The PDK used here is ASAP7 with modified .lib files: the timing, capacitance and power values were changed, while the .lef, .gds and wire RC files are unchanged. All results below are for the modified .lib, and differ from what the original PDK gives.

**config.mk**
```make
export PLATFORM = asap7
export DESIGN_NAME = lsu_axi
export DESIGN_NICKNAME = d
export VERILOG_FILES = /design/src/rtl/lsu_axi.sv
export SDC_FILE = /design/constraint.sdc
export NUM_CORES = 1
export LEC_CHECK = 0
export ABC_AREA = 1
export BC_NLDM_LIB_FILES = /design/modified/asap7sc7p5t_AO_RVT_FF_nldm_211120.lib /design/modified/asap7sc7p5t_INVBUF_RVT_FF_nldm_220122.lib /design/modified/asap7sc7p5t_OA_RVT_FF_nldm_211120.lib /design/modified/asap7sc7p5t_SIMPLE_RVT_FF_nldm_211120.lib /design/modified/asap7sc7p5t_SEQ_RVT_FF_nldm_220123.lib
export BUFFER_PORTS_ARGS = -buffer_cell BUFx2_ASAP7_75t_R
export CORE_UTILIZATION = 54
export CORNER = BC
export DETAILED_ROUTE_END_ITERATION = 8
export GPL_ROUTABILITY_DRIVEN = 0
export PLACE_DENSITY = 0.82
export SYNTH_ARGS = -nofsm -noshare
export SYNTH_HDL_FRONTEND = slang
export SYNTH_SLANG_ARGS = --single-unit
```
**constraint.sdc**
```tcl
# times in ps, capacitances in fF
create_clock -name clk -period 260 [get_ports clk]
set_clock_uncertainty 20 [all_clocks]
set_input_delay 0 -clock clk [delete_from_list [all_inputs] [get_ports clk]]
set_output_delay 0 -clock clk [all_outputs]
set_load 1 [all_outputs]
```
**src/rtl/lsu_axi.sv**
```systemverilog
// Load/store unit: carries one core access at a time onto an AXI4-Lite master.
// It steers byte lanes, extends loads, traps misaligned or illegal sizes and reports bus errors.
module lsu_axi #(
    parameter int ADDR_W = 32,
    parameter int DATA_W = 32
) (
    input  logic                clk,
    input  logic                rst,
    input  logic                req_valid,
    output logic                req_ready,
    input  logic                req_write,
    input  logic [1:0]          req_size,
    input  logic                req_unsigned,
    input  logic [ADDR_W-1:0]   req_addr,
    input  logic [DATA_W-1:0]   req_wdata,
    output logic                resp_valid,
    output logic [DATA_W-1:0]   resp_rdata,
    output logic                resp_err,
    output logic                resp_misaligned,
    output logic [ADDR_W-1:0]   axi_awaddr,
    output logic                axi_awvalid,
    input  logic                axi_awready,
    output logic [DATA_W-1:0]   axi_wdata,
    output logic [DATA_W/8-1:0] axi_wstrb,
    output logic                axi_wvalid,
    input  logic                axi_wready,
    input  logic [1:0]          axi_bresp,
    input  logic                axi_bvalid,
    output logic                axi_bready,
    output logic [ADDR_W-1:0]   axi_araddr,
    output logic                axi_arvalid,
    input  logic                axi_arready,
    input  logic [DATA_W-1:0]   axi_rdata,
    input  logic [1:0]          axi_rresp,
    input  logic                axi_rvalid,
    output logic                axi_rready
);
    localparam int NB    = DATA_W / 8;
    localparam int OFF_W = $clog2(NB);
    localparam int IDX_W = $clog2(DATA_W);

    typedef enum logic [2:0] {IDLE, RD_ADDR, RD_DATA, WR, WR_RESP, RESP} state_t;

    state_t             state_q;
    logic [OFF_W-1:0]   off_q;
    logic [1:0]         size_q;
    logic               uns_q;
    logic [ADDR_W-1:0]  awaddr_q, araddr_q;
    logic [DATA_W-1:0]  wdata_q, resp_rdata_q;
    logic [NB-1:0]      wstrb_q;
    logic               awvalid_q, wvalid_q, bready_q, arvalid_q, rready_q;
    logic               resp_valid_q, resp_err_q, resp_misaligned_q;

    logic [OFF_W-1:0]   req_off;
    logic [NB-1:0]      strb_base;
    logic               req_fault;
    logic [ADDR_W-1:0]  bus_addr;

    always_comb begin
        req_off   = req_addr[OFF_W-1:0];
        bus_addr  = {req_addr[ADDR_W-1:OFF_W], {OFF_W{1'b0}}};
        req_fault = (|(req_off & OFF_W'((1 << req_size) - 1)))
                  || (req_size == 2'b11 && DATA_W == 32);
        for (int i = 0; i < NB; i++) begin
            strb_base[i] = (i < (1 << req_size));
        end
    end

    // Load path: bring the addressed lanes down to bit 0, then extend above the access width.
    logic [DATA_W-1:0] rd_shift, rd_ext;
    logic [IDX_W-1:0]  sign_idx;
    logic              rd_sign;

    always_comb begin
        rd_shift = axi_rdata >> {off_q, 3'b000};
        sign_idx = IDX_W'((8 << size_q) - 1);
        rd_sign  = ~uns_q & rd_shift[sign_idx];
        for (int b = 0; b < DATA_W; b++) begin
            rd_ext[b] = (b < (8 << size_q)) ? rd_shift[b] : rd_sign;
        end
    end

    always_ff @(posedge clk) begin
        if (rst) begin
            state_q           <= IDLE;
            off_q             <= '0;
            size_q            <= '0;
            uns_q             <= 1'b0;
            awaddr_q          <= '0;
            araddr_q          <= '0;
            wdata_q           <= '0;
            wstrb_q           <= '0;
            awvalid_q         <= 1'b0;
            wvalid_q          <= 1'b0;
            bready_q          <= 1'b0;
            arvalid_q         <= 1'b0;
            rready_q          <= 1'b0;
            resp_valid_q      <= 1'b0;
            resp_err_q        <= 1'b0;
            resp_misaligned_q <= 1'b0;
            resp_rdata_q      <= '0;
        end else begin
            case (state_q)
                IDLE: begin
                    if (req_valid) begin
                        off_q  <= req_off;
                        size_q <= req_size;
                        uns_q  <= req_unsigned;
                        if (req_fault) begin
                            resp_valid_q      <= 1'b1;
                            resp_misaligned_q <= 1'b1;
                            resp_err_q        <= 1'b0;
                            resp_rdata_q      <= '0;
                            state_q           <= RESP;
                        end else if (req_write) begin
                            awaddr_q  <= bus_addr;
                            wdata_q   <= req_wdata << {req_off, 3'b000};
                            wstrb_q   <= strb_base << req_off;
                            awvalid_q <= 1'b1;
                            wvalid_q  <= 1'b1;
                            state_q   <= WR;
                        end else begin
                            araddr_q  <= bus_addr;
                            arvalid_q <= 1'b1;
                            state_q   <= RD_ADDR;
                        end
                    end
                end
                RD_ADDR: begin
                    if (axi_arready) begin
                        arvalid_q <= 1'b0;
                        rready_q  <= 1'b1;
                        state_q   <= RD_DATA;
                    end
                end
                RD_DATA: begin
                    if (axi_rvalid) begin
                        rready_q     <= 1'b0;
                        resp_valid_q <= 1'b1;
                        resp_err_q   <= |axi_rresp;
                        resp_rdata_q <= (|axi_rresp) ? '0 : rd_ext;
                        state_q      <= RESP;
                    end
                end
                WR: begin
                    // AW and W retire independently; leave once neither is still pending.
                    if (axi_awready) awvalid_q <= 1'b0;
                    if (axi_wready)  wvalid_q  <= 1'b0;
                    if ((!awvalid_q || axi_awready) && (!wvalid_q || axi_wready)) begin
                        bready_q <= 1'b1;
                        state_q  <= WR_RESP;
                    end
                end
                WR_RESP: begin
                    if (axi_bvalid) begin
                        bready_q     <= 1'b0;
                        resp_valid_q <= 1'b1;
                        resp_err_q   <= |axi_bresp;
                        resp_rdata_q <= '0;
                        state_q      <= RESP;
                    end
                end
                RESP: begin
                    resp_valid_q      <= 1'b0;
                    resp_err_q        <= 1'b0;
                    resp_misaligned_q <= 1'b0;
                    resp_rdata_q      <= '0;
                    state_q           <= IDLE;
                end
                default: state_q <= IDLE;
            endcase
        end
    end

    assign req_ready       = (state_q == IDLE);
    assign resp_valid      = resp_valid_q;
    assign resp_rdata      = resp_rdata_q;
    assign resp_err        = resp_err_q;
    assign resp_misaligned = resp_misaligned_q;
    assign axi_awaddr      = awaddr_q;
    assign axi_awvalid     = awvalid_q;
    assign axi_wdata       = wdata_q;
    assign axi_wstrb       = wstrb_q;
    assign axi_wvalid      = wvalid_q;
    assign axi_bready      = bready_q;
    assign axi_araddr      = araddr_q;
    assign axi_arvalid     = arvalid_q;
    assign axi_rready      = rready_q;
endmodule

```
**asap7_excerpts/config.mk**
```make
# Excerpt of asap7/config.mk
# The design's config.mk overrides what is set with ?=.
export DONT_USE_CELLS          = *x1p*_ASAP7* *xp*_ASAP7*
export DONT_USE_CELLS          += SDF* ICG*
export MIN_ROUTING_LAYER       ?= M2
export MIN_CLK_ROUTING_LAYER   ?= M4
export MAX_ROUTING_LAYER       ?= M7
```
**asap7_excerpts/tech.lef**
```lef
# Excerpt of asap7/lef/asap7_tech_1x_201209.lef
LAYER M1
  TYPE ROUTING ;
  DIRECTION VERTICAL ;
  PITCH 0.036 ;
  WIDTH 0.018 ;
END M1
LAYER M2
  TYPE ROUTING ;
  DIRECTION HORIZONTAL ;
  WIDTH 0.018 ;
  PITCH 0.045 0.036 ;
END M2
LAYER M3
  TYPE ROUTING ;
  DIRECTION VERTICAL ;
  PITCH 0.036 ;
  WIDTH 0.018 ;
END M3
LAYER M4
  TYPE ROUTING ;
  DIRECTION HORIZONTAL ;
  PITCH 0.048 ;
  WIDTH 0.024 ;
END M4
LAYER M5
  TYPE ROUTING ;
  DIRECTION VERTICAL ;
  PITCH 0.048 ;
  WIDTH 0.024 ;
END M5
LAYER M6
  TYPE ROUTING ;
  DIRECTION HORIZONTAL ;
  PITCH 0.064 ;
  WIDTH 0.032 ;
END M6
LAYER M7
  TYPE ROUTING ;
  DIRECTION VERTICAL ;
  PITCH 0.064 ;
  WIDTH 0.032 ;
  TYPE ROUTING ;
  DIRECTION VERTICAL ;
END M7
# Excerpt of asap7/lef/asap7sc7p5t_28_R_1x_220121a.lef
SITE asap7sc7p5t
  CLASS CORE ;
  SIZE 0.054 BY 0.270 ;
END asap7sc7p5t
```
**asap7_excerpts/setRC.tcl**
```tcl
# Excerpt of asap7/setRC.tcl
# kohm/um and fF/um, for estimates until the routed wires are extracted.
set_layer_rc -layer M2 -resistance 4.62311E-02 -capacitance 1.84542E-01
set_layer_rc -layer M3 -resistance 3.63251E-02 -capacitance 1.53955E-01
set_layer_rc -layer M4 -resistance 2.03083E-02 -capacitance 1.89434E-01
set_layer_rc -layer M5 -resistance 1.93005E-02 -capacitance 1.71593E-01
set_layer_rc -layer M6 -resistance 1.18619E-02 -capacitance 1.76146E-01
set_layer_rc -layer M7 -resistance 1.25311E-02 -capacitance 1.47030E-01
set_wire_rc -signal -resistance 3.23151E-02 -capacitance 1.73323E-01
set_wire_rc -clock -resistance 5.13971E-02 -capacitance 1.44549E-01
```
**asap7_excerpts/modified/cells.lib**
```liberty
/* Modified .lib (not the original ASAP7 values) */
/* An excerpt, not the whole library; the values are the modified ones that the flow read. It holds,
   for a selection of cell families, the type with the most instances after synthesis (run 1). Some
   cells of the worst setup path after layout (run 1) are included. Delay tables are given for some
   arcs of that path, cut to the rows and columns near its slews and loads. Further tables are
   examples, with their first few index points only. Units and nominal conditions, the same in each
   file, are given once. Everything else is left out. */
/* /design/modified/asap7sc7p5t_AO_RVT_FF_nldm_211120.lib (modified) */
library (asap7sc7p5t_AO_RVT_FF_nldm_211120) {
  delay_model : table_lookup;
  capacitive_load_unit (1,ff);
  leakage_power_unit : "1pW";
  time_unit : "1ps";
  voltage_unit : "1V";
  nom_voltage : 0.77;
  lu_table_template (delay_template_7x7_x1) {
    variable_1 : input_net_transition;
    variable_2 : total_output_net_capacitance;
  }
  cell (AO21x1_ASAP7_75t_R) {
    area : 0.08748;
    leakage_power () {
      value : 71.3531;
    }
    pin (Y) {
      direction : output;
      function : "(A1 * A2) + (B)";
      max_capacitance : 46.08;
      timing () {
        related_pin : "A1";
        timing_sense : positive_unate;
        timing_type : combinational;
        cell_rise (delay_template_7x7_x1) {
          index_1 ("5, 10");
          index_2 ("0.72, 1.44, 2.88");
          values ( \
            "16.1202, 19.094, 24.4206", \
            "17.268, 20.2467, 25.5662" \
          );
        }
      }
    }
    pin (A1) {
      direction : input;
      capacitance : 0.520807;
    }
    pin (A2) {
      direction : input;
      capacitance : 0.532705;
    }
    pin (B) {
      direction : input;
      capacitance : 0.532949;
    }
  }
}
/* /design/modified/asap7sc7p5t_INVBUF_RVT_FF_nldm_220122.lib (modified) */
library (asap7sc7p5t_INVBUF_RVT_FF_nldm_211120) {
  lu_table_template (delay_template_7x7_x1) {
    variable_1 : input_net_transition;
    variable_2 : total_output_net_capacitance;
  }
  cell (BUFx2_ASAP7_75t_R) {
    area : 0.0729;
    leakage_power () {
      value : 56.5361;
    }
    pin (Y) {
      direction : output;
      function : "A";
      max_capacitance : 92.16;
      timing () {
        related_pin : "A";
        timing_sense : positive_unate;
        timing_type : combinational;
        cell_rise (delay_template_7x7_x1) {
          index_1 ("5, 10, 20");
          index_2 ("1.44, 2.88");
          values ( \
            "14.2446, 16.8118", \
            "15.9563, 18.5169", \
            "18.9895, 21.5342" \
          );
        }
      }
    }
    pin (A) {
      direction : input;
      capacitance : 0.530879;
    }
  }
  cell (BUFx4f_ASAP7_75t_R) {
    area : 0.11664;
    pin (Y) {
      direction : output;
      function : "A";
      max_capacitance : 184.32;
      timing () {
        related_pin : "A";
        timing_sense : positive_unate;
        timing_type : combinational;
        cell_rise (delay_template_7x7_x1) {
          index_1 ("20, 40, 80");
          index_2 ("23.04, 46.08");
          values ( \
            "34.0763, 51.189", \
            "38.2043, 55.2057", \
            "43.4716, 60.6203" \
          );
        }
      }
    }
    pin (A) {
      direction : input;
      capacitance : 1.00275;
    }
  }
  cell (INVx1_ASAP7_75t_R) {
    area : 0.04374;
    leakage_power () {
      value : 21.2005;
    }
    pin (Y) {
      direction : output;
      function : "!A";
      max_capacitance : 46.08;
      timing () {
        related_pin : "A";
        timing_sense : negative_unate;
        timing_type : combinational;
        cell_rise (delay_template_7x7_x1) {
          index_1 ("5, 10, 20");
          index_2 ("0.72, 1.44, 2.88");
          values ( \
            "5.5599, 7.67398, 11.8137", \
            "7.14212, 9.4742, 13.5953", \
            "9.38125, 12.479, 17.3602" \
          );
        }
      }
    }
    pin (A) {
      direction : input;
      capacitance : 0.704227;
    }
  }
}
/* /design/modified/asap7sc7p5t_OA_RVT_FF_nldm_211120.lib (modified) */
library (asap7sc7p5t_OA_RVT_FF_nldm_211120) {
  lu_table_template (delay_template_7x7_x1) {
    variable_1 : input_net_transition;
    variable_2 : total_output_net_capacitance;
  }
  power_lut_template (power_template_7x7_x1) {
    variable_1 : input_transition_time;
    variable_2 : total_output_net_capacitance;
  }
  cell (OA21x2_ASAP7_75t_R) {
    area : 0.10206;
    leakage_power () {
      value : 94.7144;
    }
    pin (Y) {
      direction : output;
      function : "(A1 * B) + (A2 * B)";
      max_capacitance : 92.16;
      timing () {
        related_pin : "A1";
        timing_sense : positive_unate;
        timing_type : combinational;
        cell_rise (delay_template_7x7_x1) {
          index_1 ("5, 10, 20");
          index_2 ("1.44, 2.88, 5.76");
          values ( \
            "20.3563, 23.65, 29.2916", \
            "22.2584, 25.5528, 31.1901", \
            "25.9053, 29.1657, 34.7916" \
          );
        }
      }
      internal_power () {
        related_pin : "B";
        when : "(!A1 * A2)";
        rise_power (power_template_7x7_x1) {
          index_1 ("5, 10, 20");
          index_2 ("1.44, 2.88");
          values ( \
            "0.24321, 0.254465", \
            "0.236601, 0.24711", \
            "0.231274, 0.238794" \
          );
        }
      }
    }
    pin (A1) {
      direction : input;
      capacitance : 0.488502;
    }
    pin (A2) {
      direction : input;
      capacitance : 0.512307;
    }
    pin (B) {
      direction : input;
      capacitance : 0.502694;
    }
  }
}
/* /design/modified/asap7sc7p5t_SIMPLE_RVT_FF_nldm_211120.lib (modified) */
library (asap7sc7p5t_SIMPLE_RVT_FF_nldm_250407) {
  lu_table_template (delay_template_7x7) {
    variable_1 : input_net_transition;
    variable_2 : total_output_net_capacitance;
  }
  power_lut_template (power_template_7x7) {
    variable_1 : input_transition_time;
    variable_2 : total_output_net_capacitance;
  }
  cell (AND2x2_ASAP7_75t_R) {
    area : 0.08748;
    cell_leakage_power : 69.456;
    leakage_power () {
      value : 69.456;
    }
    pin (Y) {
      direction : output;
      function : "(A * B)";
      max_capacitance : 92.16;
      timing () {
        related_pin : "B";
        timing_sense : positive_unate;
        timing_type : combinational;
        cell_rise (delay_template_7x7) {
          index_1 ("20, 40");
          index_2 ("2.88, 5.76");
          values ( \
            "18.6324, 22.4622", \
            "21.7797, 25.654" \
          );
        }
      }
    }
    pin (A) {
      direction : input;
      capacitance : 0.412835;
    }
    pin (B) {
      direction : input;
      capacitance : 0.421218;
    }
  }
  cell (AND3x1_ASAP7_75t_R) {
    area : 0.08748;
    pin (Y) {
      direction : output;
      function : "(A * B * C)";
      max_capacitance : 46.08;
      timing () {
        related_pin : "A";
        timing_sense : positive_unate;
        timing_type : combinational;
        cell_rise (delay_template_7x7) {
          index_1 ("40, 80");
          index_2 ("0.72, 1.44");
          values ( \
            "20.4686, 22.7841", \
            "24.723, 27.0623" \
          );
        }
      }
      timing () {
        related_pin : "C";
        timing_sense : positive_unate;
        timing_type : combinational;
        cell_rise (delay_template_7x7) {
          index_1 ("20, 40");
          index_2 ("2.88, 5.76, 11.52");
          values ( \
            "22.9488, 29.9944, 43.422", \
            "24.5996, 31.7541, 45.2446" \
          );
        }
      }
    }
    pin (A) {
      direction : input;
      capacitance : 0.476925;
    }
    pin (B) {
      direction : input;
      capacitance : 0.447086;
    }
    pin (C) {
      direction : input;
      capacitance : 0.471154;
    }
  }
  cell (NAND2x1_ASAP7_75t_R) {
    area : 0.08748;
    cell_leakage_power : 75.2135;
    leakage_power () {
      value : 75.2135;
    }
    pin (Y) {
      direction : output;
      function : "(!A) + (!B)";
      max_capacitance : 46.08;
      timing () {
        related_pin : "A";
        timing_sense : negative_unate;
        timing_type : combinational;
        cell_rise (delay_template_7x7) {
          index_1 ("5, 10");
          index_2 ("0.72, 1.44");
          values ( \
            "6.20395, 7.80576", \
            "7.51518, 9.12656" \
          );
        }
      }
    }
    pin (A) {
      direction : input;
      capacitance : 1.00345;
    }
    pin (B) {
      direction : input;
      capacitance : 1.00491;
    }
  }
  cell (NOR2x1_ASAP7_75t_R) {
    area : 0.08748;
    cell_leakage_power : 45.8729;
    leakage_power () {
      value : 45.8729;
    }
    pin (Y) {
      direction : output;
      function : "(!A * !B)";
      max_capacitance : 46.08;
      timing () {
        related_pin : "A";
        timing_sense : negative_unate;
        timing_type : combinational;
        cell_rise (delay_template_7x7) {
          index_1 ("5, 10, 20");
          index_2 ("0.72, 1.44, 2.88");
          values ( \
            "5.01103, 6.40619, 9.13493", \
            "5.91112, 7.35081, 10.0932", \
            "7.07073, 8.78723, 11.8345" \
          );
        }
      }
      internal_power () {
        related_pin : "B";
        rise_power (power_template_7x7) {
          index_1 ("5, 10");
          index_2 ("0.72, 1.44");
          values ( \
            "0.716816, 0.733381", \
            "0.698398, 0.712136" \
          );
        }
      }
    }
    pin (A) {
      direction : input;
      capacitance : 1.18749;
    }
    pin (B) {
      direction : input;
      capacitance : 1.20357;
    }
  }
  cell (OR4x1_ASAP7_75t_R) {
    area : 0.10206;
    cell_leakage_power : 71.0217;
    leakage_power () {
      value : 71.0217;
    }
    pin (Y) {
      direction : output;
      function : "(A) + (B) + (C) + (D)";
      max_capacitance : 46.08;
      timing () {
        related_pin : "A";
        timing_sense : positive_unate;
        timing_type : combinational;
        cell_rise (delay_template_7x7) {
          index_1 ("5, 10, 20");
          index_2 ("0.72, 1.44, 2.88");
          values ( \
            "8.9615, 10.8118, 14.2819", \
            "10.2419, 12.0945, 15.5747", \
            "12.007, 13.8965, 17.4064" \
          );
        }
      }
    }
    pin (A) {
      direction : input;
      capacitance : 0.716054;
    }
    pin (B) {
      direction : input;
      capacitance : 0.668873;
    }
    pin (C) {
      direction : input;
      capacitance : 0.667444;
    }
    pin (D) {
      direction : input;
      capacitance : 0.687183;
    }
  }
  cell (TIELOx1_ASAP7_75t_R) {
    area : 0.04374;
    cell_leakage_power : 0.901114;
    leakage_power () {
      value : 0.901114;
    }
    pin (L) {
      direction : output;
      function : "0";
    }
  }
}
/* /design/modified/asap7sc7p5t_SEQ_RVT_FF_nldm_220123.lib (modified) */
library (asap7sc7p5t_SEQ_RVT_FF_nldm_220123) {
  lu_table_template (delay_template_7x7) {
    variable_1 : input_net_transition;
    variable_2 : total_output_net_capacitance;
  }
  power_lut_template (passive_power_template_7x1) {
    variable_1 : input_transition_time;
  }
  cell (DFFHQNx1_ASAP7_75t_R) {
    area : 0.2916;
    leakage_power () {
      value : 153.712;
    }
    pin (QN) {
      direction : output;
      function : "IQN";
      max_capacitance : 46.08;
      timing () {
        related_pin : "CLK";
        timing_sense : non_unate;
        timing_type : rising_edge;
        cell_rise (delay_template_7x7) {
          index_1 ("10, 20");
          index_2 ("2.88, 5.76, 11.52");
          values ( \
            "36.1392, 43.6316, 56.7282", \
            "38.27, 45.7468, 58.8316" \
          );
        }
      }
    }
    pin (CLK) {
      direction : input;
      capacitance : 0.459369;
      internal_power () {
        when : "(!D * !QN)";
        fall_power (passive_power_template_7x1) {
          index_1 ("5, 10, 20");
          values ( \
            "1.02921, 1.0209, 1.01351" \
          );
        }
      }
    }
    pin (D) {
      direction : input;
      capacitance : 0.546788;
    }
    ff (IQN,IQNN) {
      clocked_on : "CLK";
      next_state : "!D";
    }
  }
}
```
Results with the modified .lib:
**Yosys cells after proc, flatten, opt, wreduce, memory -nomap -nowiden**

Index checks and enable logic that the tools add are counted.

- Flip-flop bits (word level): 144
- Input port bits: 112
- Output and inout bits: 141
- Word-level logic and storage cells: 187

- $add $sub $neg: 2
- Order comparisons: 37
- Eq/ne operators: 17
- Shift-type cells: 5
- Mux-type cells: 77
- Bitwise logic cells: 5
- Reductions and logical operators: 27

Operator list:

| cell | number |
|---|---|
| < comparator 6 x 32 -> 1 bit, first input constant | 16 |
| < comparator 5 x 32 -> 1 bit, first input constant | 8 |
| two-way mux 32 bit | 5 |
| < comparator 3 x 32 -> 1 bit, first input constant | 4 |
| < comparator 4 x 32 -> 1 bit, first input constant | 4 |
| one-hot mux 32 bit (4 select lines) | 1 |
| < comparator 1 x 32 -> 1 bit, first input constant | 2 |
| < comparator 2 x 32 -> 1 bit, first input constant | 2 |
| two-way mux 1 bit | 54 |
| << shifter 1 x 2 -> 32 bit, first input constant | 1 |
| << shifter 32 x 5 -> 32 bit | 1 |
| << shifter 4 x 2 -> 32 bit, first input constant | 1 |
| right shift 32 x 5 -> 32 bit | 1 |
| AND reduction 5 bit | 5 |
| two-way mux 3 bit | 6 |
| != test 2 bit, second input constant | 9 |
| one-hot mux 3 bit (5 select lines) | 1 |
| one-hot mux 1 bit (2 select lines) | 6 |
| nonzero test 2 bit | 5 |
| AND reduction 3 bit | 3 |
| one-hot mux 1 bit (4 select lines) | 2 |
| AND reduction 4 bit | 2 |
| equality test 3 x 2 -> 1 bit, second input constant | 2 |
| equality test 3 bit, second input constant | 2 |
| 19 further kinds | 27 |

**Longest topological paths before layout**

Gate-level depths: netlist (run 1).

- Depth in word-level cells: 9
- Depth in mapped cells: 15
- Gate-level depth less buffers: 13

**Worst setup path after synthesis (run 1)**

No wires, ideal clock.

- Kind: reg-to-reg
- Start: register state_q[1]
- End: register resp_rdata_q[21], in the netlist resp_rdata[21]
- Library setup time: 12.4 ps
- Arrival time: 182.2 ps
- Data required time: 227.6 ps
- Path slack: 45.4 ps
- Stages on the path, launching flop included: 13
- Buffers on the path: 2
- Period minus slack after synthesis: 214.6 ps
- Cell sequence: DFFHQNx1 -> INVx4 -> NOR2x2 -> AND2x4 -> NAND2x2 -> AND3x1 -> AND3x2 -> BUFx12f -> INVx11 -> BUFx12f -> NOR2x2 -> NOR2x1 -> NOR2x2

- Longest elaborated chain between the ends: 3
- Elaborated cells between the ends (all ways): 11
- Those cells by class: eq/ne (7); mux (1); reduce/logical (3)

RTL lines:

| element | RTL line | text |
|---|---|---|
| start: declaration | 44 | `state_t state_q;` |
| start signal: assignment | 85 | `state_q <= IDLE;` |
| start signal: assignment | 114 | `state_q <= RESP;` |
| start signal: assignment | 121 | `state_q <= WR;` |
| equality test 3 bit, or another cell as far along | 103 | `case (state_q)` |
| nonzero test 4 bit (no line), or another cell as far along | -- |  |
| AND reduction 5 bit (no line) | -- |  |
| end signal: assignment | 141 | `resp_rdata_q <= (\|axi_rresp) ? '0 : rd_ext;` |
| end: declaration | 49 | `logic [DATA_W-1:0] wdata_q, resp_rdata_q;` |

Several ways; a longest one is shown, not always the timed one.
A chain may end at the register's enable or synchronous reset.

**Final worst setup path (run 1)**

- Start: register state_q[2]
- End: register wdata_q[5], in the netlist axi_wdata[5]

- Longest elaborated chain between the ends: 2

RTL lines:

| element | RTL line | text |
|---|---|---|
| zero test 3 bit | 103 |  |
| AND reduction 4 bit (no line) | -- |  |
| end signal: assignment | 117 | `wdata_q <= req_wdata << {req_off, 3'b000};` |
| end: declaration | 49 |  |

Every way passes these cells.

**The excerpt's cells in the synthesized netlist (run 1)**

Instances and area:

| library cell | number | total area (um2) |
|---|---|---|
| NOR2x1 | 173 | 15.134 |
| INVx1 | 167 | 7.305 |
| DFFHQNx1 | 144 | 41.990 |
| OA21x2 | 107 | 10.920 |
| BUFx2 | 82 | 5.978 |
| NAND2x1 | 80 | 6.998 |
| AO21x1 | 71 | 6.211 |
| AND2x2 | 40 | 3.499 |
| AND3x1 | 33 | 2.887 |
| OR4x1 | 1 | 0.102 |
| TIELOx1 | 1 | 0.044 |
| types not in the excerpt (21) | 149 | 19.173 |
| total | 1,048 | 120.241 |

**Cell delays on the worst setup path of the routed design (run 1)**

Extracted parasitics: loads include the wires, and delays are computed at the effective capacitance, not at the whole load.

- Kind: reg-to-reg
- Launch clock arrival: 66.7 ps

Arcs:

| library cell | timing arc | edges | input wire delay (ps) | input slew (ps) | fanout | output load (fF) | cell delay (ps) | arrival at the output (ps) |
|---|---|---|---|---|---|---|---|---|
| DFFHQNx1 | CLK -> QN | rise -> rise | 0.0 | 13.6 | 7 | 5.88 | 44.4 | 111.1 |
| AND2x2 | B -> Y | rise -> rise | 0.5 | 35.8 | 3 | 3.89 | 22.4 | 134.0 |
| AND3x4 | A -> Y | rise -> rise | 0.3 | 14.5 | 12 | 10.42 | 24.4 | 158.7 |
| AND3x1 | C -> Y | rise -> rise | 1.6 | 21.6 | 4 | 4.45 | 26.7 | 187.0 |
| BUFx4f | A -> Y | rise -> rise | 0.3 | 27.9 | 23 | 23.08 | 32.6 | 220.0 |
| AND3x1 | A -> Y | rise -> rise | 6.6 | 49.8 | 1 | 0.96 | 22.3 | 248.8 |
| BUFx2 | A -> Y | rise -> rise | 0.1 | 9.9 | 1 | 0.95 | 15.0 | 263.9 |
| OA21x2 | A1 -> Y | rise -> rise | 0.2 | 6.8 | 1 | 0.94 | 19.9 | 284.0 |
| BUFx2 | A -> Y | rise -> rise | 0.1 | 10.0 | 1 | 0.98 | 15.1 | 299.2 |

- Arrival time: 299.3 ps
- Data required time: 300.3 ps
- Path slack: 1.0 ps

Results with the modified .lib:
==> results by stage, run 1 <==
STA:
- Based on the critical path, the design can be clocked at up to 3.86 GHz.
- The number of endpoints failing setup at the final stage is 0.
- The share of the clock period used by the worst path is 0.996.
- The final number of hold-violating endpoints is 0.
- The time the worst path needs with I/O delays and setup is 259 ps.
- The number of max-slew violations in the final report is 0.
- For the pin with the worst max-slew slack, the measured transition is 166 ps.
- The relative max-transition margin is 0.481.

Route:
- Wires add up to 4070 µm.
- The starting DRC count in detailed routing is 151.
- The detail-routed net length per standard cell is 2.13 µm.
- The average vias per placed instance is 6.57.
- The count of nets left with antenna violations once routing finished came out at 0.
- The number of iterations in the first detailed-routing pass is 4.
- The detailed router placed 12500 vias in this run.
- After detailed routing, the number of remaining DRC violations is 0.

Cells and area:
- In the final layout, the share of cells above drive strength 1 is 0.598.
- The count of filler cells inserted in the layout is 776.
- In the layout the commonest cells are BUFx2, NOR2x1, INVx1.
- Leaving out fill and tap cells, the most frequent cell in the layout is BUFx2.
- The count of nets after finishing is 1897.
- The number of antenna diodes in the final layout is 0.
- The count of placed standard cells in the final layout, fillers left out is 1906.
- The area growth from synthesis to final layout is 51.0%.

Placement:
- The count of buffers added on input and output ports is 248.
- The number of instances in the placed design is 1330.
- The half-perimeter wire length of the detailed placement result is 1990 µm.

Min path:
- In this run the most critical hold path is launched from axi_rdata[24].
- The type of the tightest min-delay check is input port to flop.

Synthesis:
- The number of instances in the synthesized netlist is 1048.
- The number of different library cells in the post-synthesis netlist is 32.
- Of the synthesized area, sequential elements account for 0.349.
- Of the post-synthesis cell area, the dominant cell type holds 0.349.
- The proportion of register bits with asynchronous set or reset after synthesis is 0.
- The library cell with the largest summed area after synthesis is DFFHQNx1.
- The flip-flop and latch count after synthesis is 144.
- The total of warnings raised by yosys is 1.
- Ranked by total cell area, the synthesized netlist is headed by DFFHQNx1, NOR2x1, OA21x2.
- The most instantiated flip-flop cell in the synthesis netlist is DFFHQNx1.
- The post-synthesis cell area is 120 µm².
- Dividing the synthesized area by the synthesized cell count gives 0.115 µm².

Power:
- The worst IR drop on VDD is 14100 µV.
- The sequential cell fraction of total power is 0.304.
- The internal power component is 3.41 mW.
- Of the total power, combinational logic draws 0.435.
- The areal power density over the cells is 26000 mW/mm².
- Of the total power, the share spent switching nets is 0.278.
- For this design the static power due to leakage is 96.2 nW.
- The design draws 4.72 mW.
- The share of total power dissipated in the clock network is 0.261.
- Summed over all nets, the switching power comes to 1.31 mW.

GRT:
- The via count of the first global-routing pass was 10400.
- The residual overflow from global routing is 0.
- The largest net degree at the start of global routing is 51.
- The overall global routing resource usage is 0.134.
- The first-pass GRT wire length is 4950 µm.

Clocking:
- For this design, the sink count on the clock tree is 144.
- The buffer levels on the longest clock path is 2.
- The clock slew seen by the registers of the worst setup and hold paths is 16 ps.
- The level count of the clock H-tree is 4.
- The tree is rooted in a BUFx4.
- The CTS tree is built.
- In this run, CTS created clock tree buffers numbering 17.
- The later pin in the worst-skew pair is clocked with a latency of 68 ps.

Critical path:
- The worst setup path is of the flop to flop kind.
- The sum of buffers and inverters on the critical path is 3.
- In this run the worst path has a maximum fanout of 23.
- The worst path arrival time is 299 ps.
- In this design, the stage delay of the slowest critical-path cell is 44 ps.
- The slowest stage cell on the critical path is DFFHQNx1.
- In this run the critical register-to-register path is launched from state_q[2].
- The signal on the critical path passes through AND2x2 > AND3x4 > AND3x1 > BUFx4f > AND3x1 > BUFx2 > OA21x2 > BUFx2.
- The worst path required time is 300 ps.
- The most critical setup path has its startpoint at state_q[2].
- Among cell families on the critical path, the largest total delay comes from simple AND/OR/NAND/NOR gates.
- The critical path launch point type is a flop.
- The worst setup path is captured at a flop.

Die:
- The core outline area is 217 µm².
- In this run the horizontal extent of the chip is 16.9 µm.
- The die is 16.9 µm tall.
- The initial standard-cell utilization of the core is 0.555.
- Row generation in the floorplan step produced 54 rows.
- The top-level I/O count is 253.
- The die covers 286 µm².

Run status:
- The run finished with clean final reports.

Flow run:
- Across the run, the number of max-cap violations was 0.
[per-stage QoR]
stage / hold slack, ps / utilization / setup slack, ps / cell area, µm² / setup TNS [ps]
6_report: 1.95 / 0.838 / 1.00 / 182 / 0
5_1_grt: 0.847 / 0.838 / -5.62 / 182 / -46.1
4_1_cts: -51.4 / 0.747 / 7.25 / 162 / 0
3_5_place_dp: 0.00818 / 0.626 / 14.5 / 136 / 0
3_3_place_gp: 0.263 / 0.626 / 18.1 / 136 / 0
2_1_floorplan: -15.0 / - / 45.4 / 120 / 0
[power by group through the flow]
stage / sequential [mW] / clock, mW / combinational (mW)
2_1_floorplan: 1.46 / 0 / 1.26
6_report: 1.44 / 1.23 / 2.06
3_3_place_gp: 1.47 / 0 / 1.39
5_1_grt: 1.44 / 1.25 / 2.11
4_1_cts: 1.43 / 1.22 / 1.60
3_5_place_dp: 1.47 / 0 / 1.40
[synthesized netlist by cell type (2+ instances only)]
cell      count
OA211x2      36
INVx1       167
AOI21x1      30
NAND3x1       4
OAI21x1       8
DFFHQNx1    144
NOR2x1      173
NOR2x2       28
AND3x1       33
AOI221x1      2
NAND2x2       3
AO21x1       71
BUFx12f       4
BUFx3        14
OA21x2      107
NAND2x1      80
INVx2         3
BUFx6f        3
INVx4         2
AOI22x1       3
OAI22x1       2
AND2x2       40
BUFx2        82
[flip-flops by register name (all words and copies together), names as in the netlist, 2 cells and up]
| register | count |
|---|---|
| axi_wdata | 32 |
| resp_rdata | 32 |
| axi_araddr | 30 |
| axi_awaddr | 30 |
| axi_wstrb | 4 |
| state_q | 3 |
| off_q | 2 |
| size_q | 2 |
[kinds of logic after synthesis]
family                 Yosys count  synth area share
AO/OA/AOI/OAI                  262             0.228
buffers and inverters          276             0.138
flip-flops                     144             0.349
other                            1          0.000364
AND/OR/NAND/NOR                365             0.285
[tightest hold or removal path: stages]
cell	delay, ps
BUFx2	12
BUFx2	14
BUFx2	15
NOR2x1	5
AO21x1	14
BUFx2	15
NOR2x1	5
NOR2x1	5
NOR2x1	5
NOR2x1	5
NOR2x1	4
[final cells by class]
cell class                      instances  area, µm²  area share
Multi-Input combinational cell        627       61.7       0.340
Clock buffer                           21       4.40      0.0243
Sequential cell                       144       42.0       0.231
Inverter                              173       7.86      0.0433
Timing Repair Buffer                  818       60.5       0.333
Tie cell                                4      0.175    0.000964
Tap cell                              108       3.15      0.0174
Clock inverter                         11       1.74     0.00956
[metal layers]
metal  global-route usage  up-vias  routed length, µm
M4                 0.0430      232                453
M3                  0.289     1129               2240
M6                      0        2                  1
M7                      0        -                  3
M5                 0.0494        2                221
M2                  0.266     6455               1150
M1                      -     4699                  -
[worst paths after layout]
kind / endpoint / slack [ps] / depth (start not counted)
worst max-delay path: axi_wdata[5] / 1 / 8
worst min-delay path: resp_rdata[16] / 2 / 11
worst max register to register: axi_wdata[5] / 1 / 8
worst min register to register: resp_rdata[19] / 20 / 3
[timing repair]
| action | in CTS | in global routing |
|---|---|---|
| hold buffers | 275 | 260 |
| gates resized for setup | 0 | 1 |
| endpoints found under the hold margin | 144 | 92 |
| setup endpoints to repair | 0 | 11 |
| setup buffers | 0 | 9 |
Power figures use the tool's default switching activity.
==> run 2: changes to the inputs <==
--- a/config.mk
+++ b/config.mk
@@ -8,11 +8,13 @@
 export ABC_AREA = 1
 export BC_NLDM_LIB_FILES = /design/modified/asap7sc7p5t_AO_RVT_FF_nldm_211120.lib /design/modified/asap7sc7p5t_INVBUF_RVT_FF_nldm_220122.lib /design/modified/asap7sc7p5t_OA_RVT_FF_nldm_211120.lib /design/modified/asap7sc7p5t_SIMPLE_RVT_FF_nldm_211120.lib /design/modified/asap7sc7p5t_SEQ_RVT_FF_nldm_220123.lib
 export BUFFER_PORTS_ARGS = -buffer_cell BUFx2_ASAP7_75t_R
-export CORE_UTILIZATION = 54
+export CELL_PAD_IN_SITES_DETAIL_PLACEMENT = 1
+export CELL_PAD_IN_SITES_GLOBAL_PLACEMENT = 2
+export CORE_UTILIZATION = 33
 export CORNER = BC
 export DETAILED_ROUTE_END_ITERATION = 8
 export GPL_ROUTABILITY_DRIVEN = 0
-export PLACE_DENSITY = 0.82
+export PLACE_DENSITY_LB_ADDON = 0.1
 export SYNTH_ARGS = -nofsm -noshare
 export SYNTH_HDL_FRONTEND = slang
 export SYNTH_SLANG_ARGS = --single-unit
Results with the modified .lib:
==> run 2 against run 1 <==
Net effect:
- global-route usage shrank 4.1 points
- critical endpoint is now axi_wdata[0]
- via count shrank 8.8%
- final area grew 0.31%
- combinational power shrank 6%
- cell count grew 2.4%
- sequential share of layout area shrank 0.064 points
==> results by stage, run 2 (synthesis results as in run 1) <==
Run status:
- The run finished with clean final reports.

Route:
- The count of unresolved DRC violations after routing is 0.
- The post-route antenna net violation count is 0.
- The detailed router finished its first iteration with 143 violations.
- Using the TritonRoute via totals, the vias-per-cell ratio works out to 5.85.
- Wires add up to 3690 µm.
- The detailed router placed 11400 vias in this run.
- The first TritonRoute pass finished after 2 iterations.
- The detail-routed net length per standard cell is 1.89 µm.

Power:
- Summed over all nets, the switching power comes to 1.21 mW.
- The internal power component is 3.30 mW.
- The static leakage is 95.5 nW.
- The sequential cell fraction of total power is 0.319.
- The overall power after layout is 4.50 mW.
- The areal power density over the cells is 24700 mW/mm².
- Of the total power, combinational logic draws 0.431.
- The net switching share of the total power is 0.268.
- The worst IR drop on VDD is 9130 µV.
- Of the total power, the clock network draws 0.250.

Critical path:
- The slowest stage cell on the critical path is DFFHQNx1.
- For this run, the slowest stage of the critical path takes 43 ps.
- The worst path arrival time is 295 ps.
- The element type at the critical path end is a flop.
- The worst path required time is 302 ps.
- STA classifies the critical path startpoint as a flop.
- The largest fanout on the critical path is 28.
- The depth of the most critical reg-to-reg path is 8.
- The critical path goes through AND2x2 > AND3x4 > AND3x1 > BUFx4f > AND3x1 > BUFx2 > OA21x2 > BUFx2.
- The internal reg-to-reg setup slack is 7 ps.
- The worst setup path is of the flop to flop kind.

Clocking:
- The total CTS buffers is 17.
- Clock-pin slew was measured on the worst setup and hold paths at 13 ps.
- The clock tree synthesis step divided the H-tree into 4 levels.
- Clock tree synthesis found a total of 144 sinks.
- The clock insertion delay at the later pin of the skew report is 69 ps.
- The CTS tree is built.
- The cell chosen for the clock root is BUFx4.
- The buffer levels on the longest clock path is 2.
- After clock tree synthesis, the setup repair step added 0 buffers.

Die:
- The placement row count is 70.
- The die extent in x is 21.1 µm.
- In this run the count of I/O pins placed on the die edge is 253.
- The initial standard-cell utilization of the core is 0.334.
- The core outline area is 360 µm².
- The die covers 445 µm².
- In this run the vertical extent of the chip is 21.1 µm.

Min path:
- Counting instances, the worst hold path has a depth of 9.
- The type of the tightest min-delay check is input port to flop.

STA:
- Measured against its own limit, the worst slew margin works out to 0.501.
- After layout, the minimum clock period comes to 253 ps.
- The number of max-slew violations in the final report is 0.
- Setup violations remaining at the end of the flow were counted as 0.
- The setup TNS is 0 ps.
- The maximum achievable frequency is 3.96 GHz.
- Once routing completed, OpenROAD measured the worst setup slack at 7.36 ps.
- Setup repair after global routing left no endpoint under its margin.
- The slew at the pin with the worst max-slew slack is 160 ps.
- The final number of hold-violating endpoints is 0.
- The share of the clock period used by the worst path is 0.972.

Cells and area:
- The post-layout instance area is 182 µm².
- The area growth from synthesis to final layout is 51.4%.
- In the layout the commonest cells are BUFx2, NOR2x1, INVx1.
- The count of nets after finishing is 1911.
- The layout has 2880 filler cells.
- The multi-input combinational cells in the finished layout cover a total of 61.7 µm².
- Leaving out fill and tap cells, the most frequent cell in the layout is BUFx2.
- In the final layout, the share of cells above drive strength 1 is 0.602.
- The area used by sequential logic in the layout is 42.0 µm².
- 0 antenna diodes ended up in the layout.
- The count of cells in the finished layout, fillers not included, comes to 1952.

Placement:
- The number of input and output port buffers inserted is 248.
- Detailed placement ended at an HPWL of 2330 µm.
- Summing all placed instances gives a cell area of 136 µm².
- The number of instances in the placed design is 1360.
- The post-place setup slack is 20.6 ps.

GRT:
- The via count of the first global-routing pass was 10300.
- The first-pass GRT wire length is 5200 µm.
- For this run, the total global-route usage over all layers was measured as 0.0930.
- Entering global routing, the biggest net connects 51 pins.
- After global routing the overflow that remains totals 0.

Flow run:
- The count of max-cap constraint violations is 0.
-- run 2: cell types whose count changed in the layout (fill, tap and decap cells not counted), sizes merged --
cell / delta
BUF: +18
CKINVDC: -3
INV: -1
-- run 2: worst paths after layout --
| path | startpoint | to |
|---|---|---|
| worst max-delay path | state_q[2] | axi_wdata[0] |
| worst min-delay path | axi_rdata[25] | resp_rdata[1] |
| worst max register to register | state_q[2] | axi_wdata[0] |
| worst min register to register | resp_rdata[16] | resp_rdata[16] |
-- run 2: routing by layer --
| metal | up-vias | wire [µm] | global-route usage |
|---|---|---|---|
| M3 | 479 | 1900 | 0.192 |
| M4 | 150 | 244 | 0.0386 |
| M7 | - | 0 | 0 |
| M5 | 0 | 140 | 0.0263 |
| M6 | 0 | 0 | 0 |
| M2 | 6064 | 1410 | 0.196 |
| M1 | 4727 | - | - |
-- run 2: critical path, delay by kind of cell, from the launching register on --
kind            cells  cell delay, ps
simple gates        4              92
buf+inv             3              62
flops               1              43
compound gates      1              19
-- run 2: cell type report --
cell class / instances / share of cell area
Clock buffer: 25 / 0.0242
Clock inverter: 7 / 0.00304
Inverter: 173 / 0.0432
Multi-Input combinational cell: 627 / 0.339
Sequential cell: 144 / 0.231
Tap cell: 140 / 0.0224
Tie cell: 4 / 0.000961
Timing Repair Buffer: 832 / 0.337
-- run 2: power by group through the flow --
stage,clock [mW],sequential (mW),combinational [mW]
after CTS,1.14,1.43,1.63
final,1.13,1.44,1.94
after detailed placement,0,1.47,1.41
after global placement,0,1.47,1.41
after floorplan,0,1.46,1.26
after global routing,1.17,1.44,2.02
-- run 2: repair_timing --
item,in CTS,in global routing
gates resized for setup,0,2
endpoints found under the setup margin,0,11
hold buffers,282,278
hold endpoints to repair,144,114
-- run 2: stage by stage --
step	utilization	hold slack (ps)
2_1_floorplan	-	-15.0
3_3_place_gp	0.378	0.203
3_5_place_dp	0.378	-0.0279
4_1_cts	0.449	-53.1
5_1_grt	0.505	0.205
6_report	0.505	1.09
==> run 3: changes to the inputs <==
--- a/config.mk
+++ b/config.mk
@@ -10,11 +10,14 @@
 export BUFFER_PORTS_ARGS = -buffer_cell BUFx2_ASAP7_75t_R
 export CELL_PAD_IN_SITES_DETAIL_PLACEMENT = 1
 export CELL_PAD_IN_SITES_GLOBAL_PLACEMENT = 2
+export CORE_ASPECT_RATIO = 1.25
 export CORE_UTILIZATION = 33
 export CORNER = BC
 export DETAILED_ROUTE_END_ITERATION = 8
 export GPL_ROUTABILITY_DRIVEN = 0
+export HOLD_SLACK_MARGIN = 2.0
 export PLACE_DENSITY_LB_ADDON = 0.1
+export SKIP_CTS_REPAIR_TIMING = 1
 export SYNTH_ARGS = -nofsm -noshare
 export SYNTH_HDL_FRONTEND = slang
 export SYNTH_SLANG_ARGS = --single-unit
Results with the modified .lib:
==> run 3 against run 2 <==
Net effect:
- the flow now finishes with violations (negative hold slack)
- core utilization decreased by 4.7 points
- highest routed layer unchanged
- combinational power down 16%
- cell count shrank 13%
- first-iteration DRC count up 11%
- non-clock buffer count down 274
- flip-flop and latch count did not move
- total power fell by 3.4%
- sequential power is essentially flat
- routed wire length is 8.6% lower
==> results by stage, run 3 (synthesis results as in run 1) <==
Critical path:
- The capturing point of the worst reg2reg path is axi_wdata[5].
- The largest fanout on the critical path is 28.
- The capturing element of the worst setup path is axi_wdata[5].
- For flop-to-flop paths, the worst setup slack is 13 ps.
- In this run the worst setup path begins at state_q[2].
- Measured in cells, the most critical reg-to-reg path has a length of 8.
- The worst register-to-register path begins at state_q[2].
- The type of the worst setup path is flop to flop.
- STA puts the critical path data arrival time at 290 ps.
- The worst path required time is 303 ps.
- The critical path contains buffers and inverters numbering 3 combined.
- The worst setup path is launched from a flop.
- The slowest stage cell on the critical path is DFFHQNx1.
- The signal on the critical path passes through AND2x2 > AND3x4 > AND3x1 > BUFx6f > AND3x1 > BUFx2 > OA21x2 > BUFx2.
- The worst setup path is captured at a flop.
- The count of cell instances traversed by the critical path is 8.
- For this run, the slowest stage of the critical path takes 44 ps.
- In this design, the largest share of critical-path delay is due to simple AND/OR/NAND/NOR gates.

Run status:
- The flow ran to the end, but the final reports show violations.
- The final reports fail on negative hold slack.

Cells and area:
- Fill cells in the final layout number 2656.
- In the layout the commonest cells are BUFx2, NOR2x1, INVx1.
- The repair_antennas step left the layout with diodes totalling 0.
- The area growth from synthesis to final layout is 36.6%.
- The post-layout utilization of the core is 0.458.
- Of the cells placed in the final design, the portion with a size suffix greater than 1 is 0.530.
- The count of placed standard cells in the final layout, fillers left out is 1694.
- The net count of the finished layout is 1637.
- Leaving out fill and tap cells, the most frequent cell in the layout is BUFx2.

STA:
- The setup TNS is 0 ps.
- The slew at the pin with the worst max-slew slack is 157 ps.
- The share of the clock period used by the worst path is 0.950.
- Static timing analysis puts the maximum clock frequency at 4.05 GHz.
- The final number of hold-violating endpoints came to 99.
- The number of endpoints failing setup at the final stage is 0.
- Setup repair after global routing left no endpoint under its margin.
- The tightest hold path in the finished design has a slack of -51.7 ps.
- The number of max-slew violations in the final report came to 0.
- The time the worst path needs with I/O delays and setup is 247 ps.
- The relative max-transition margin is 0.510.

GRT:
- The via count of the first global-routing pass was 8758.
- The largest net degree at the start of global routing is 41.
- The residual overflow from global routing is 0.
- The overall global routing resource usage is 0.0849.
- The first-pass GRT wire length is 4670 µm.

Clocking:
- The clock slew seen by the registers of the worst setup and hold paths is 15 ps.
- Clock tree synthesis inserted a total of 17 buffers.
- The cell chosen for the clock root is BUFx4.
- The CTS tree is built.
- The level count of the clock H-tree is 4.
- The number of sinks driven by the clock tree is 144.
- The clock insertion delay at the later pin of the skew report is 68 ps.
- The buffer levels on the longest clock path is 2.

Die:
- The floorplan step set the die height to 23.3 µm.
- The die is 19.1 µm wide.
- The initial standard-cell utilization of the core is 0.336.
- The total area inside the core boundary comes to 358 µm².
- During I/O placement, the number of pins put on the boundary was 253.
- The area enclosed by the die boundary is 445 µm².
- The placement row count is 78.

Route:
- The via count is 9999.
- The count of unresolved DRC violations after routing is 0.
- In this run the remaining antenna-violating nets after routing total 0.
- The routed design has 3380 µm of wire.
- The detail-routed net length per standard cell is 1.99 µm.
- The first TritonRoute pass finished after 4 iterations.
- The average vias per placed instance is 5.90.
- The starting DRC count in detailed routing is 159.

Placement:
- The number of input and output port buffers inserted is 248.
- The number of instances in the placed design is 1378.
- The half-perimeter wire length of the detailed placement result is 2390 µm.

Power:
- The worst-case IR drop observed on VDD is 7080 µV.
- The completed layout was analyzed and its total power is 4.35 mW.
- In this run the static leakage power is 88.1 nW.
- Power spread over the standard cell area amounts to 26500 mW/mm².

Min path:
- The type of the tightest min-delay check is input port to flop.

Flow run:
- The count of max-cap constraint violations is 0.
-- run 3: cell types whose count changed in the layout (fill, tap and decap cells not counted), sizes merged --
cell	change
CKINVDC	+3
BUF	-277
-- run 3: through the flow --
step | cell area (µm²) | worst slack (ps)
after detailed placement | 137 | 22.0
after CTS | 144 | 24.8
after floorplan | 120 | 45.4
after global placement | 137 | 24.0
final | 164 | 13.0
after global routing | 164 | 2.20
-- run 3: per-layer routing --
| layer | vias up | global-route usage | wire length, µm |
|---|---|---|---|
| M6 | 0 | 0 | 0 |
| M4 | 138 | 0.0432 | 276 |
| M3 | 417 | 0.167 | 1660 |
| M1 | 4179 | - | - |
| M7 | - | 0 | 0 |
| M2 | 5265 | 0.174 | 1310 |
| M5 | 0 | 0.0321 | 127 |
-- run 3: how the worst min path moves through the flow --
| stage | start | to | slack, ps | cells after the start |
|---|---|---|---|---|
| 4_1_cts | axi_rvalid | axi_rready | -74 | 3 |
| 6_report | axi_rdata[27] | resp_rdata[27] | -52 | 7 |
| 2_1_floorplan | axi_rvalid | axi_rready | -15 | 2 |
| 3_5_place_dp | axi_rvalid | axi_rready | 0.3 | 3 |
| 3_3_place_gp | axi_rvalid | axi_rready | 0.1 | 3 |
| 5_1_grt | axi_rdata[29] | resp_rdata[29] | -53 | 7 |
-- run 3: tightest hold or removal path, cell delays in order --
cell,delay (ps)
BUFx2,13
NAND2x1,8
NOR2x1,8
NOR2x2,6
NOR2x2,4
NOR2x1,4
NOR2x1,4
-- run 3: area by class of cell --
class                           count  area [µm²]  area share
Clock buffer                       22        4.72      0.0288
Clock inverter                     10        1.66      0.0101
Inverter                          173        7.86      0.0479
Multi-Input combinational cell    627        61.7       0.376
Sequential cell                   144        42.0       0.256
Tap cell                          156        4.55      0.0277
Tie cell                            4       0.175     0.00107
Timing Repair Buffer              558        41.6       0.253
-- run 3: power by group --
group	internal, mW	switching (mW)
registers	1.37	0.0581
logic	0.864	0.771
clock network	0.910	0.374
total	3.15	1.20
